$ cat src/rtl/hazard_sequencer.sv
// Pipeline hazard controller: load-use stalls, branch flushes, memory-wait freeze, saturating stats.
// Zero-latency control outputs in the detecting cycle; MEM_busy overrides branch, which overrides load windows.
module hazard_sequencer #(
  parameter int LOAD_STALL_CYCLES   = 2,
  parameter int BRANCH_FLUSH_CYCLES = 2,
  parameter int CNT_W               = 16
) (
  input  logic             clk,
  input  logic             rst_n,
  input  logic             ID_EX_MEMread,
  input  logic [4:0]       ID_EX_Rd,
  input  logic [4:0]       IF_ID_RsA,
  input  logic [4:0]       IF_ID_RsB,
  input  logic             branch,
  input  logic [31:0]      New_PC_add,
  input  logic             MEM_busy,
  input  logic             cnt_clr,
  output logic             PC_stall,
  output logic             IF_ID_stall,
  output logic             IF_ID_flush,
  output logic             ID_EX_flush,
  output logic             EX_MEM_stall,
  output logic             PC_sel,
  output logic [31:0]      PC_add,
  output logic [1:0]       state,
  output logic [CNT_W-1:0] stall_count,
  output logic [CNT_W-1:0] flush_count
);

  typedef enum logic [1:0] {
    RUN      = 2'd0,
    LSTALL   = 2'd1,
    FLUSH    = 2'd2,
    MEM_WAIT = 2'd3
  } state_t;

  localparam logic [3:0]       LS_REM  = 4'(LOAD_STALL_CYCLES - 1);
  localparam logic [3:0]       BF_REM  = 4'(BRANCH_FLUSH_CYCLES - 1);
  localparam logic [CNT_W-1:0] CNT_MAX = {CNT_W{1'b1}};

  state_t      state_q, state_d;
  logic [3:0]  rem_q, rem_d;
  logic [31:0] last_target;
  logic        load_use;
  logic        pc_stall_c, if_id_stall_c, if_id_flush_c, id_ex_flush_c, ex_mem_stall_c, pc_sel_c;

  assign load_use = ID_EX_MEMread && (ID_EX_Rd != 5'd0) &&
                    ((ID_EX_Rd == IF_ID_RsA) || (ID_EX_Rd == IF_ID_RsB));

  always_comb begin
    state_d        = state_q;
    rem_d          = rem_q;
    pc_stall_c     = 1'b0;
    if_id_stall_c  = 1'b0;
    if_id_flush_c  = 1'b0;
    id_ex_flush_c  = 1'b0;
    ex_mem_stall_c = 1'b0;
    pc_sel_c       = 1'b0;
    if (MEM_busy) begin
      pc_stall_c     = 1'b1;
      if_id_stall_c  = 1'b1;
      ex_mem_stall_c = 1'b1;
      state_d        = MEM_WAIT;
      rem_d          = 4'd0;
    end else if (branch) begin
      pc_sel_c      = 1'b1;
      if_id_flush_c = 1'b1;
      id_ex_flush_c = 1'b1;
      state_d       = (BRANCH_FLUSH_CYCLES > 1) ? FLUSH : RUN;
      rem_d         = (BRANCH_FLUSH_CYCLES > 1) ? BF_REM : 4'd0;
    end else begin
      case (state_q)
        LSTALL: begin
          pc_stall_c    = 1'b1;
          if_id_stall_c = 1'b1;
          id_ex_flush_c = 1'b1;
          state_d       = (rem_q <= 4'd1) ? RUN : LSTALL;
          rem_d         = (rem_q <= 4'd1) ? 4'd0 : rem_q - 4'd1;
        end
        FLUSH: begin
          if_id_flush_c = 1'b1;
          state_d       = (rem_q <= 4'd1) ? RUN : FLUSH;
          rem_d         = (rem_q <= 4'd1) ? 4'd0 : rem_q - 4'd1;
        end
        default: begin
          // RUN, and MEM_WAIT once memory is ready, share the same detection path.
          state_d = RUN;
          rem_d   = 4'd0;
          if (load_use) begin
            pc_stall_c    = 1'b1;
            if_id_stall_c = 1'b1;
            id_ex_flush_c = 1'b1;
            state_d       = (LOAD_STALL_CYCLES > 1) ? LSTALL : RUN;
            rem_d         = (LOAD_STALL_CYCLES > 1) ? LS_REM : 4'd0;
          end
        end
      endcase
    end
  end

  // Outputs are forced quiet while reset is held, whatever the inputs do.
  assign PC_stall     = rst_n & pc_stall_c;
  assign IF_ID_stall  = rst_n & if_id_stall_c;
  assign IF_ID_flush  = rst_n & if_id_flush_c;
  assign ID_EX_flush  = rst_n & id_ex_flush_c;
  assign EX_MEM_stall = rst_n & ex_mem_stall_c;
  assign PC_sel       = rst_n & pc_sel_c;
  assign PC_add       = PC_sel ? New_PC_add : last_target;
  assign state        = state_q;

  always_ff @(posedge clk or negedge rst_n) begin
    if (!rst_n) begin
      state_q     <= RUN;
      rem_q       <= 4'd0;
      last_target <= 32'd0;
    end else begin
      state_q <= state_d;
      rem_q   <= rem_d;
      if (PC_sel) last_target <= New_PC_add;
    end
  end

  always_ff @(posedge clk or negedge rst_n) begin
    if (!rst_n) begin
      stall_count <= '0;
      flush_count <= '0;
    end else if (cnt_clr) begin
      stall_count <= '0;
      flush_count <= '0;
    end else begin
      if (PC_stall && stall_count != CNT_MAX) stall_count <= stall_count + 1'b1;
      if (PC_sel && flush_count != CNT_MAX) flush_count <= flush_count + 1'b1;
    end
  end

endmodule

$ cat config.mk
export PLATFORM = asap7
export DESIGN_NAME = hazard_sequencer
export DESIGN_NICKNAME = d
export VERILOG_FILES = /design/src/rtl/hazard_sequencer.sv
export SDC_FILE = /design/constraint.sdc
export NUM_CORES = 1
export LEC_CHECK = 0
export ABC_AREA = 1
export BUFFER_PORTS_ARGS = -buffer_cell BUFx2_ASAP7_75t_R
export CELL_PAD_IN_SITES_DETAIL_PLACEMENT = 1
export CELL_PAD_IN_SITES_GLOBAL_PLACEMENT = 1
export CORE_MARGIN = 1.5
export CORE_UTILIZATION = 46
export CORNER = TC
export CTS_CLUSTER_SIZE = 12
export DETAILED_ROUTE_END_ITERATION = 12
export HOLD_SLACK_MARGIN = 2.0
export MAX_ROUTING_LAYER = M5
export PLACE_DENSITY = 0.94
export SLEW_MARGIN = 20
export SYNTH_ARGS = -nofsm -noshare
export SYNTH_HDL_FRONTEND = slang
export SYNTH_SLANG_ARGS = --single-unit
$ cat constraint.sdc
# times in ps, capacitances in fF
create_clock -name clk -period 720 [get_ports clk]
set_clock_uncertainty 20 [all_clocks]
set_input_delay 108 -clock clk [delete_from_list [all_inputs] [get_ports clk]]
set_output_delay 108 -clock clk [all_outputs]
set_load 10 [all_outputs]
==> results of run 1 <==
## kinds of logic (layout without fill, tap and decap cells)
kind of cell	after synthesis	after routing	share of synthesized area, %
other	1	70	0.0710
AO/OA/AOI/OAI	110	110	18.4
AND/OR/NAND/NOR	168	168	26.7
flip-flops	70	70	43.1
XOR/XNOR	21	21	5.46
buffers and inverters	74	200	6.34
## area by class of cell
cell class	instances	area (µm²)	area share, %
clock inverters	2	0.175	0.227
clock buffers	13	1.55	2.01
tie cells	70	3.06	3.98
inverters	57	2.51	3.26
flip-flops and latches	70	26.5	34.5
multi-input cells	299	31.1	40.5
repair buffers	128	9.51	12.4
well taps	84	2.45	3.18
## how the worst max path moves through the flow
stage / cells after the start / slack (ps) / end
2_1_floorplan: 6 / 257 / PC_add[24]
3_3_place_gp: 7 / 219 / PC_add[30]
3_5_place_dp: 7 / 208 / PC_add[27]
4_1_cts: 7 / 207 / PC_add[27]
5_1_grt: 7 / 193 / PC_add[27]
6_report: 7 / 207 / PC_add[24]
## layer usage
metal	up-vias	global-route usage [%]
M7	-	-
M6	0	-
M5	0	2.68
M4	52	3.55
M3	275	16.7
M2	2466	19.0
M1	1713	-
## critical path, cell delays in order
cell and delay (ps):
BUFx2 20, INVx1 18, AND3x1 89, BUFx6f 56
NOR2x1 18, AO21x1 27, BUFx2 37
## power groups by stage
stage / Clock (µW) / Combinational, µW / Sequential, µW
floorplan: 0 / 102 / 109
global placement: 0 / 128 / 109
detailed placement: 0 / 130 / 110
CTS: 81.3 / 130 / 107
global route: 85.0 / 134 / 108
finish: 80.3 / 130 / 107
## registers in the layout, indices dropped and copies added, names as in the netlist
name,count
stall_count,16
last_target,32
state,2
rem_q,4
flush_count,16
## metrics by stage
step	total power (µW)	utilization (%)	hold slack [ps]	instances	setup slack (ps)
after CTS	319	58.7	17.6	723	207
after global routing	328	58.7	15.2	723	193
after global placement	238	57.4	36.0	708	219
after detailed placement	240	57.4	36.8	708	208
final	317	58.7	18.1	723	207
after floorplan	210	-	34.6	513	257
## cell usage in the layout, fill, tap and decap left out
master,synthesis,layout
NOR3x1,3,3
OAI21x1,32,32
OA21x2,6,6
BUFx2,14,125
AND2x2,10,10
TIEHIx1,1,70
BUFx10,0,1
AO21x1,48,48
XOR2x2,17,17
BUFx6f,2,2
AOI21x1,23,23
NAND3x1,13,13
XNOR2x2,4,4
BUFx3,1,2
NAND2x1,54,54
NAND2x2,2,2
NAND3x2,1,1
OR4x1,1,1
INVx4,0,2
BUFx4,0,9
NOR2x2,4,4
BUFx8,0,2
OA211x2,1,1
INVx1,56,56
INVx2,1,1
AND3x1,13,13
NOR2x1,67,67
DFFASRHQNx1,70,70
==> results.md, run 1 <==
* Status: finished clean
* Post-synth top cells: 70 x DFFASRHQNx1, 67 x NOR2x1, 56 x INVx1
* Initial core utilization at 47.0%
* RSZ-0062 raised after global routing: no
* DRT antenna net count at 0
* R2r setup slk at 315 ps
* Max FO, Critical Path at 29
* Clk buf depth at 2
* Total Nets Final at 688
* DR vias/cell at 6.23
* Net switching power figure at 142 µW
* CTS Buf Count at 9
* Final instance area at 76.9 µm²
* Die Area at 212 µm²
* Largest net degree at the start of global routing at 65
* Vias after detailed routing at 4506
* Seq pwr share at 33.8%
* Distinct cells, synth at 24
* Synth warnings at 1
* Synth top area share at 43.1%
* Max Freq at 1950 MHz
* Mapped Avg Cell Area at 0.139 µm²
* Post-CTS setup buffer count at 0
* Die Wd at 14.6 µm
* Share of layout cells above drive strength 1 at 29.6%
* Overall die height at 14.6 µm
* CTS tree: done
* Final setup fails at 0
* ANT cells at 0
* PostCTS Resize Cnt at 0
* Fillers at 992
* DR iter-0 viols at 46
* Routed length on M4 at 154 µm
* LEAKAGE at 0.0532 µW
* Max layer used: M5
* Post-detail-place hpwl at 1150 µm
* Post-synth ARST share at 100%
* Port buffer count at 124
* CTS Root Cell: BUFx4
* Setup TNS at 0 ps
* FF-to-FF End: stall_count[12]$_DFFE_PN0P_
* Gate power share at 40.9%
* CTS sink count at 70
* Clock transition at path regs at 23 ps
* Normalized max-slew margin at 33.9%
* Crit path kind: input port to output port
* FF+latch count, synth at 70
* Switching Share at 44.7%
* CORE AREA at 131 µm²
* Total track usage at 11.1%
* Req. time, crit path at 592 ps
* Sequential area share after synthesis at 43.1%
* # DRC at 0
* Worst-margin pin slew at 212 ps
* Pre-Repair DR Iteration Count at 4
* R2R cell count at 8
* Worst endpoint data arrival time at 385 ps
* Element type at the critical path end: output port
* WL final at 1450 µm
* Clk network pwr share at 25.3%
* Pins Over Slew Limit at 0
* Max IR drop VDD at 1.40 mV
* Grt total ovfl at 0
* Avg WL per Cell at 2.01 µm
* Placer Congestion at 0.598
* H-tree depth at 3
* Biggest area consumer among synthesized cells: DFFASRHQNx1
* Later-pin clock latency in the skew report at 64 ps
* Vias in the first global route at 4405
* I/O pin cnt at 125
* Top area cells in the synthesized netlist: DFFASRHQNx1 43%, NOR2x1 9.5%, NAND2x1 7.7%
* Final min period at 513 ps
* Max-cap violations at 0
* Pwr Density at 4120 nW/µm²
* First-pass GRT wire length at 2290 µm
* Routed length on M2 at 562 µm
* HP Class: input port to async pin
* Reg-to-reg critical path startpoint: stall_count[0]$_DFFE_PN0P_
* Worst setup path startpoint: MEM_busy
* WL M3 at 681 µm
* Post-DP Area at 75.2 µm²
* Num rows at 42
* Area added between synthesis and finish at 24.8%
* Final period util at 71.3%
* Cell Area, Synth at 61.6 µm²
* Cells after Synth at 444
* Ys flop type: DFFASRHQNx1
* Internal power at 175 µW
* Hold-fix buffers, CTS at 0
* Top-count cell post-synth: DFFASRHQNx1
* Setup crit start kind: input port
* Final Hold Viols at 0
Power figures use the tool's default switching activity.
==> run 2: changes to the inputs <==
ABC_AREA = 0   (was 1)
CORE_UTILIZATION = 37   (was 46)
PLACE_DENSITY = 0.83   (was 0.94)
clock period = 470 ps   (was 720 ps; I/O delays follow)
==> results.md, run 2 <==
* DR vias/cell at 6.17
* CORE AREA at 138 µm²
* Distinct cells, synth at 28
* Post-synth top cells: 70 x DFFASRHQNx1, 46 x INVx1, 40 x NAND2x1
* Total track usage at 9.14%
* Max layer used: M5
* Routed length on M2 at 522 µm
* Status: finished clean
* Mapped Avg Cell Area at 0.149 µm²
* Max FO, Critical Path at 76
* Final min period at 417 ps
* Overall die height at 14.9 µm
* Post-DP Area at 66.2 µm²
* Slowest CP cell: BUFx6f
* Port buffer count at 124
* Worst hold slack at 9.17 ps
* Element type at the critical path end: output port
* CTS sink count at 70
* I/O pin cnt at 125
* Die Wd at 14.9 µm
* Synth warnings at 1
* LEAKAGE at 0.0489 µW
* Cells after Synth at 353
* WL final at 1280 µm
* ANT cells at 0
* Crit path cell chain: BUFx2 > BUFx2 > INVx1 > OR3x1 > BUFx6f > NAND2x1 > OA21x2 > BUFx2
* Pre-Repair DR Iteration Count at 3
* Post-synth ARST share at 100%
* CTS Buf Count at 9
* Routed length on M4 at 133 µm
* Later-pin clock latency in the skew report at 63 ps
* Fillers at 961
* Grt total ovfl at 0
* FF+latch count, synth at 70
* Final Hold Viols at 0
* Share of layout cells above drive strength 1 at 41.0%
* Commonest non-fill, non-tap cell in the layout: BUFx2
* Max-cap violations at 0
* CTS tree: done
* Worst endpoint data arrival time at 326 ps
* Pins Over Slew Limit at 0
* Area added between synthesis and finish at 29.6%
* Max reg flops at 32
* H-tree depth at 3
* Crit path max-delay family: buffers and inverters
* Biggest regs: last_target: 32 flops, flush_count: 16 flops, stall_count: 16 flops
* Num rows at 43
* Max IR drop VDD at 2.25 mV
* RSZ-0062 raised after global routing: no
* Most frequent cells in the layout: 126 x BUFx2, 70 x DFFASRHQNx1, 70 x TIEHIx1, 46 x INVx1, 40 x NAND2x1
* Pwr Density at 6070 nW/µm²
* Final total power at 414 µW
* Synth top area share at 50.4%
* Placer Congestion at 0.621
* Largest net degree at the start of global routing at 77
* Vias in the first global route at 3964
* First-pass GRT wire length at 2020 µm
* Crit path kind: input port to output port
* DRT antenna net count at 0
* PostCTS Resize Cnt at 0
* Top-count cell post-synth: DFFASRHQNx1
* Final period util at 88.7%
* Ys flop type: DFFASRHQNx1
* Crit-path most repeated cell: BUFx2
* Setup TNS at 0 ps
* Worst Path Buf+Inv at 5
* Req. time, crit path at 380 ps
* Vias after detailed routing at 3930
* Avg WL per Cell at 2.00 µm
* Final instance area at 68.2 µm²
* WL M3 at 559 µm
* CP max stage delay at 45 ps
* # DRC at 0
* Worst-margin pin slew at 217 ps
* Final setup fails at 0
* HP Class: input port to register
* Post-detail-place hpwl at 985 µm
* Sequential area share after synthesis at 50.4%
* Total Nets Final at 599
* Die Area at 223 µm²
* Setup crit start kind: input port
* Normalized max-slew margin at 32.2%
* Largest register by flop count: last_target
* Biggest area consumer among synthesized cells: DFFASRHQNx1
* Top area cells in the synthesized netlist: DFFASRHQNx1 50%, OA21x2 7.0%, NAND2x1 6.6%
* Max Freq at 2400 MHz
* Cell Area, Synth at 52.6 µm²
* Clk buf depth at 2
* Initial core utilization at 38.2%
* DR iter-0 viols at 89
* Clock transition at path regs at 23 ps
* CTS Root Cell: BUFx4
==> run 2: repair_timing <==
action                     4_1_cts  5_1_grt
setup endpoints to repair        0        0
setup buffers                    0        0
hold buffers                     2        0
hold endpoints to repair         2        0
==> run 2: routing by layer <==
layer,global-route usage [%],vias up
M7,-,-
M6,-,0
M5,2.61,0
M4,3.58,57
M3,12.7,208
M2,15.8,2168
M1,-,1497
==> run 2: layout make-up <==
type                            instances  area (µm²)  share of cell area [%]
Timing Repair Buffer                  129        9.51                    13.9
Inverter                               46        2.01                    2.95
Multi-Input combinational cell        220        22.8                    33.4
Tap cell                               86        2.51                    3.68
Sequential cell                        70        26.5                    38.9
Tie cell                               70        3.06                    4.49
Clock buffer                           12        1.47                    2.16
Clock inverter                          4       0.335                   0.492
==> run 2: power by group <==
part / total [µW] / switching (µW) / internal (µW)
clock: 127 / 65.2 / 61.4
combinational: 136 / 92.0 / 43.9
sequential: 151 / 7.29 / 144
==> run 2: kinds of logic (layout without fill, tap and decap cells) <==
logic type	after synthesis	count (layout)	share of synthesized area, %
buffers and inverters	62	191	6.26
AND/OR/NAND/NOR	128	128	22.7
XOR/XNOR	18	18	5.51
other	1	70	0.0831
AO/OA/AOI/OAI	74	74	15.1
flip-flops	70	70	50.4
==> run 2: path summary, 6_finish.rpt <==
| check | cells after the start | startpoint | slack, ps | endpoint |
|---|---|---|---|---|
| max in group asynchronous | 3 | rst_n | 307 | last_target[30]$_DFF_PN0_ |
| hold / removal | 2 | New_PC_add[22] | 9 | last_target[22]$_DFF_PN0_ |
| setup / recovery | 8 | rst_n | 53 | PC_add[21] |
| setup reg to reg | 6 | flush_count[0]$_DFFE_PN0P_ | 99 | flush_count[9]$_DFFE_PN0P_ |
| min in group asynchronous | 3 | rst_n | 20 | state[0]$_DFF_PN0_ |
| hold reg to reg | 1 | stall_count[15]$_DFFE_PN0P_ | 42 | stall_count[15]$_DFFE_PN0P_ |
==> run 2: stage by stage <==
stage          util [%]  cells  setup slack, ps
2_1_floorplan         -    422             69.2
3_3_place_gp       48.0    619             85.3
3_5_place_dp       48.0    619             82.6
4_1_cts            49.4    637             66.5
5_1_grt            49.4    637             46.3
6_report           49.4    637             53.3
